[config.mk]
export PLATFORM = ihp-sg13g2
export DESIGN_NAME = mem_access_unit
export DESIGN_NICKNAME = d
export VERILOG_FILES = /design/src/rtl/mem_access_unit.sv
export SDC_FILE = /design/constraint.sdc
export NUM_CORES = 1
export LEC_CHECK = 0
export BUFFER_PORTS_ARGS = -buffer_cell sg13g2_buf_2
export CELL_PAD_IN_SITES_DETAIL_PLACEMENT = 2
export CELL_PAD_IN_SITES_GLOBAL_PLACEMENT = 2
export CORE_MARGIN = 20
export CORE_UTILIZATION = 34
export CTS_BUF_LIST = sg13g2_buf_16
export DETAILED_ROUTE_END_ITERATION = 10
export PLACE_DENSITY_LB_ADDON = 0.1
export SYNTH_ARGS = -nofsm -noshare
export SYNTH_HDL_FRONTEND = slang
export SYNTH_SLANG_ARGS = --single-unit
[constraint.sdc]
create_clock -name clk -period 3.55 [get_ports clk]
set_clock_uncertainty 0.15 [all_clocks]
set_input_delay 0.71 -clock clk [delete_from_list [all_inputs] [get_ports clk]]
set_output_delay 0.71 -clock clk [all_outputs]
set_load 0.02 [all_outputs]
[src/rtl/mem_access_unit.sv]
// Load/store initiator for a byte-addressed, big-endian word memory.
// Aligns and range-checks requests, extends sub-word loads, and does RMW for sub-word stores.
module mem_access_unit #(
    parameter int unsigned ENTRIES = 32,
    parameter int unsigned ADDR_W  = 5
) (
    input  logic              clk,
    input  logic              rst,
    input  logic              req_valid,
    output logic              req_ready,
    input  logic              req_we,
    input  logic [1:0]        req_size,
    input  logic              req_signed,
    input  logic [31:0]       req_addr,
    input  logic [31:0]       req_wdata,
    output logic              rsp_valid,
    output logic [31:0]       rsp_rdata,
    output logic              rsp_err,
    output logic [ADDR_W-1:0] mem_addr,
    output logic              mem_rd,
    output logic              mem_wr,
    output logic [31:0]       mem_wdata,
    input  logic [31:0]       mem_rdata
);
    localparam int unsigned DATA_W = 32;
    localparam int unsigned EXT_W  = DATA_W + 1;
    localparam int unsigned HALF_W = 16;

    localparam logic [1:0] SIZE_BYTE = 2'b00;
    localparam logic [1:0] SIZE_HALF = 2'b01;
    localparam logic [1:0] SIZE_WORD = 2'b10;
    localparam logic [1:0] SIZE_ILL  = 2'b11;

    typedef enum logic [1:0] {IDLE, RD, WR, RESP} state_e;

    state_e              state_q, state_d;
    logic                we_q, we_d;
    logic [1:0]          size_q, size_d;
    logic                signed_q, signed_d;
    logic [HALF_W-1:0]   wdata_q, wdata_d;
    logic [ADDR_W-1:0]   mem_addr_q, mem_addr_d;
    logic                mem_rd_q, mem_rd_d;
    logic                mem_wr_q, mem_wr_d;
    logic [DATA_W-1:0]   mem_wdata_q, mem_wdata_d;
    logic                rsp_valid_q, rsp_valid_d;
    logic [DATA_W-1:0]   rsp_rdata_q, rsp_rdata_d;
    logic                rsp_err_q, rsp_err_d;

    logic [2:0]          nbytes_c;
    logic [EXT_W-1:0]    end_addr_c;
    logic                req_err_c;
    logic [DATA_W-1:0]   load_data_c;
    logic [DATA_W-1:0]   merge_data_c;

    assign req_ready = (state_q == IDLE);

    // Request legality: size, alignment, upper address bits and end-of-access range.
    always_comb begin
        case (req_size)
            SIZE_BYTE: nbytes_c = 3'd1;
            SIZE_HALF: nbytes_c = 3'd2;
            default:   nbytes_c = 3'd4;
        endcase
        end_addr_c = EXT_W'(req_addr) + EXT_W'(nbytes_c);
        req_err_c  = (req_size == SIZE_ILL)
                   | ((req_size == SIZE_HALF) & req_addr[0])
                   | ((req_size == SIZE_WORD) & (req_addr[1:0] != 2'b00))
                   | (|req_addr[DATA_W-1:ADDR_W])
                   | (end_addr_c > EXT_W'(ENTRIES));
    end

    // Big-endian: the addressed byte is the most significant byte of the read word.
    always_comb begin
        case (size_q)
            SIZE_BYTE: load_data_c = {{24{signed_q & mem_rdata[31]}}, mem_rdata[31:24]};
            SIZE_HALF: load_data_c = {{16{signed_q & mem_rdata[31]}}, mem_rdata[31:16]};
            default:   load_data_c = mem_rdata;
        endcase
        if (size_q == SIZE_BYTE) begin
            merge_data_c = {wdata_q[7:0], mem_rdata[23:0]};
        end else begin
            merge_data_c = {wdata_q, mem_rdata[15:0]};
        end
    end

    // Next state; strobes are computed for the state being entered so they are registered.
    always_comb begin
        state_d     = state_q;
        we_d        = we_q;
        size_d      = size_q;
        signed_d    = signed_q;
        wdata_d     = wdata_q;
        mem_addr_d  = mem_addr_q;
        mem_rd_d    = 1'b0;
        mem_wr_d    = 1'b0;
        mem_wdata_d = mem_wdata_q;
        rsp_valid_d = 1'b0;
        rsp_rdata_d = rsp_rdata_q;
        rsp_err_d   = rsp_err_q;

        case (state_q)
            IDLE: begin
                if (req_valid) begin
                    we_d       = req_we;
                    size_d     = req_size;
                    signed_d   = req_signed;
                    wdata_d    = req_wdata[HALF_W-1:0];
                    mem_addr_d = req_addr[ADDR_W-1:0];
                    if (req_err_c) begin
                        rsp_valid_d = 1'b1;
                        rsp_rdata_d = '0;
                        rsp_err_d   = 1'b1;
                        state_d     = RESP;
                    end else if (req_we && (req_size == SIZE_WORD)) begin
                        mem_wdata_d = req_wdata;
                        mem_wr_d    = 1'b1;
                        state_d     = WR;
                    end else begin
                        mem_rd_d = 1'b1;
                        state_d  = RD;
                    end
                end
            end
            RD: begin
                if (we_q) begin
                    mem_wdata_d = merge_data_c;
                    mem_wr_d    = 1'b1;
                    state_d     = WR;
                end else begin
                    rsp_valid_d = 1'b1;
                    rsp_rdata_d = load_data_c;
                    rsp_err_d   = 1'b0;
                    state_d     = RESP;
                end
            end
            WR: begin
                rsp_valid_d = 1'b1;
                rsp_rdata_d = '0;
                rsp_err_d   = 1'b0;
                state_d     = RESP;
            end
            default: begin
                state_d = IDLE;
            end
        endcase
    end

    always_ff @(posedge clk or posedge rst) begin
        if (rst) begin
            state_q     <= IDLE;
            we_q        <= 1'b0;
            size_q      <= 2'b00;
            signed_q    <= 1'b0;
            wdata_q     <= '0;
            mem_addr_q  <= '0;
            mem_rd_q    <= 1'b0;
            mem_wr_q    <= 1'b0;
            mem_wdata_q <= '0;
            rsp_valid_q <= 1'b0;
            rsp_rdata_q <= '0;
            rsp_err_q   <= 1'b0;
        end else begin
            state_q     <= state_d;
            we_q        <= we_d;
            size_q      <= size_d;
            signed_q    <= signed_d;
            wdata_q     <= wdata_d;
            mem_addr_q  <= mem_addr_d;
            mem_rd_q    <= mem_rd_d;
            mem_wr_q    <= mem_wr_d;
            mem_wdata_q <= mem_wdata_d;
            rsp_valid_q <= rsp_valid_d;
            rsp_rdata_q <= rsp_rdata_d;
            rsp_err_q   <= rsp_err_d;
        end
    end

    assign mem_addr  = mem_addr_q;
    assign mem_rd    = mem_rd_q;
    assign mem_wr    = mem_wr_q;
    assign mem_wdata = mem_wdata_q;
    assign rsp_valid = rsp_valid_q;
    assign rsp_rdata = rsp_rdata_q;
    assign rsp_err   = rsp_err_q;
endmodule

==> flow_summary.yaml <==
global_route:
  grt_pass1_wl_mm: 34.8
  antenna_found_initial: 0
  grt_pass1_vias: 4404
  grt.overflow.total: 0
  grt_usage_pct: 8.13
  grt_max_degree: 17
finish:
  insertedDiodeCount: 0
  layout-drive-gt1-share_pct: 31.4
  areaGrowthSynthToFinish_pct: 27.0
  final_util_pct: 44.5
  final_cell_count_no_fill: 636
  final_nets: 740
sta:
  setup_viol: 0
  final_hold_viol_count: 0
  rsz0062_at_grt: "no"
  setup_tns_ps: 0
  slew_viol_final: 0
  period_needed_ps: 2290
  min_period_over_period_pct: 64.6
  tightestPinTransition_ps: 473
  slew-limit-headroom_pct: 81.1
  drv_fanout: 1
  max_freq_mhz: 436
  fin_hold_ws_ps: 144
floorplanning:
  rows: 41
  start_util_pct: 35.0
  die_h_um: 199
  ios: 177
  coreArea_um2: 24600
  die_area_um2: 39700
  die_w_um: 199
  taps: 0
min_path:
  min_path_type: "register to register"
clocking:
  insertion_delay_ps: 220
  cts_resized: 0
  path_clk_slew_ps: 30
  cts-root-buf: "buf_16"
  post-cts-setup-buffers: 0
  postCtsHoldBufs: 0
  cts.sinks: 95
  clockBufferDepth: 2
  cts_tree: "done"
  cts_buffers: 17
  htreeDepth: 4
setup_path:
  critPathKind: "input port to register"
  endpoint_kind: "register"
  start_kind: "input port"
  cp.arrival_ps: 2240
  critPathRequiredTime_ps: 3500
  r2r_slack_ps: 1620
  crit_fanout: 8
drt:
  wl_per_cell_um: 37.5
  vias: 3817
  drc: 0
  ant_nets: 0
  wl_metal4_um: 356
  top_layer: "Metal4"
  vias_per_cell: 6.00
  drt_wl_total_mm: 23.9
  drt_iter0_drc: 140
  metal2_length_mm: 12.6
  drt_pass1_iterations: 4
  wl_metal3_mm: 10.9
logic_synthesis:
  synth_top_area_share_pct: 53.9
  synth_largest_area_cell: "dfrbpq_1"
  synthesis.nets: 524
  synth_cells: 421
  synth_warnings: 1
  syn_area_um2: 8630
  syn_area_per_cell_um2: 20.5
  ys_types: 28
  yosysMostFrequentCell: "dfrbpq_1"
  synth-seq-cells: 95
  ys_top_cells_by_count: "dfrbpq_1, mux2_1, a21oi_1"
  ys.flop_type: "dfrbpq_1"
  ys_seq_area_share_pct: 53.9
  synthTopCellsByArea: "dfrbpq_1, mux2_1, a21oi_1, a21o_1, o21ai_1"
placement:
  io_buffers: 176
  dp_hpwl_mm: 20.0
  gp_congestion: 0.603
  dp_cells: 618
run:
  maxCapViolCount: 0
pwr:
  power_density_nw_per_um2: 441
  p_leak_uw: 0.915
  ir_drop_uv: 2630
run_status:
  violations: "fanout limit"
  outcome: "finished with violations"
==> state kept, by name (all words and copies together), names as in the netlist <==
name	cells
signed_q	1
rsp_err	1
size_q	2
mem_rd	1
rsp_valid	1
mem_wr	1
we_q	1
mem_addr	5
mem_wdata	32
state_q	2
wdata_q	16
rsp_rdata	32
==> logic make-up after synthesis <==
logic type | count (synthesis) | synth area share (%)
AO/OA/AOI/OAI | 103 | 12.0
buffers and inverters | 45 | 5.85
AND/OR/NAND/NOR | 87 | 9.06
multiplexers | 91 | 19.1
flip-flops | 95 | 53.9
==> cell usage in the layout, fill, tap and decap left out, drive strengths merged <==
cell type / n
nand4: 1
inv: 15
or2: 1
nand3b: 1
or3: 1
a22oi: 8
nand2b: 2
nor3: 4
nand2: 18
nor4: 6
o21ai: 29
and2: 2
nand3: 9
and3: 1
nor2b: 18
a21oi: 43
buf: 245
a21o: 23
dfrbpq: 95
nor2: 23
mux2: 91
==> stage by stage <==
stage          area [um^2]  setup slack [ps]  power [uW]
2_1_floorplan         8630               844        3350
3_3_place_gp         10200              1090        3830
3_5_place_dp         10200              1020        3870
4_1_cts              11000              1270        4910
5_1_grt              11000              1110        5090
6_report             11000              1260        4840
==> power by group <==
group          total [uW]  switching (uW)  internal [uW]
sequential           2270             179           2090
combinational        1550             825            727
clock                1010             320            691
==> final timing paths <==
kind	start	cells past startpoint	endpoint
worst max register to register	state_q[0]	5	mem_wdata[19]
worst min-delay path	rsp_rdata[2]	2	rsp_rdata[2]
worst max-delay path	req_addr[5]	8	mem_wdata[19]
max in group asynchronous	rst	5	mem_wdata[10]
min in group asynchronous	rst	2	rsp_rdata[14]
worst min register to register	rsp_rdata[2]	2	rsp_rdata[2]
==> worst max-delay path: stages <==
cell     delay (ps)
buf_2            60
nor4_2          140
nand4_1         200
nor3_1          230
a22oi_1         350
buf_1           190
buf_1           190
mux2_1          170
==> layout make-up <==
type / count / area, um^2
clock buffer: 17 / 771
clock inverter: 1 / 5.44
multi-input combinational: 281 / 3470
fill: 1567 / 13700
timing repair buffer: 228 / 1980
sequential: 95 / 4650
inverter: 14 / 81.6
==> per-layer routing <==
layer	up-vias	global-route usage [%]
Metal4	0	0.191
Metal2	1795	20.1
Metal3	33	13.0
Metal1	1989	-
Metal5	-	0
Power figures use the tool's default switching activity.
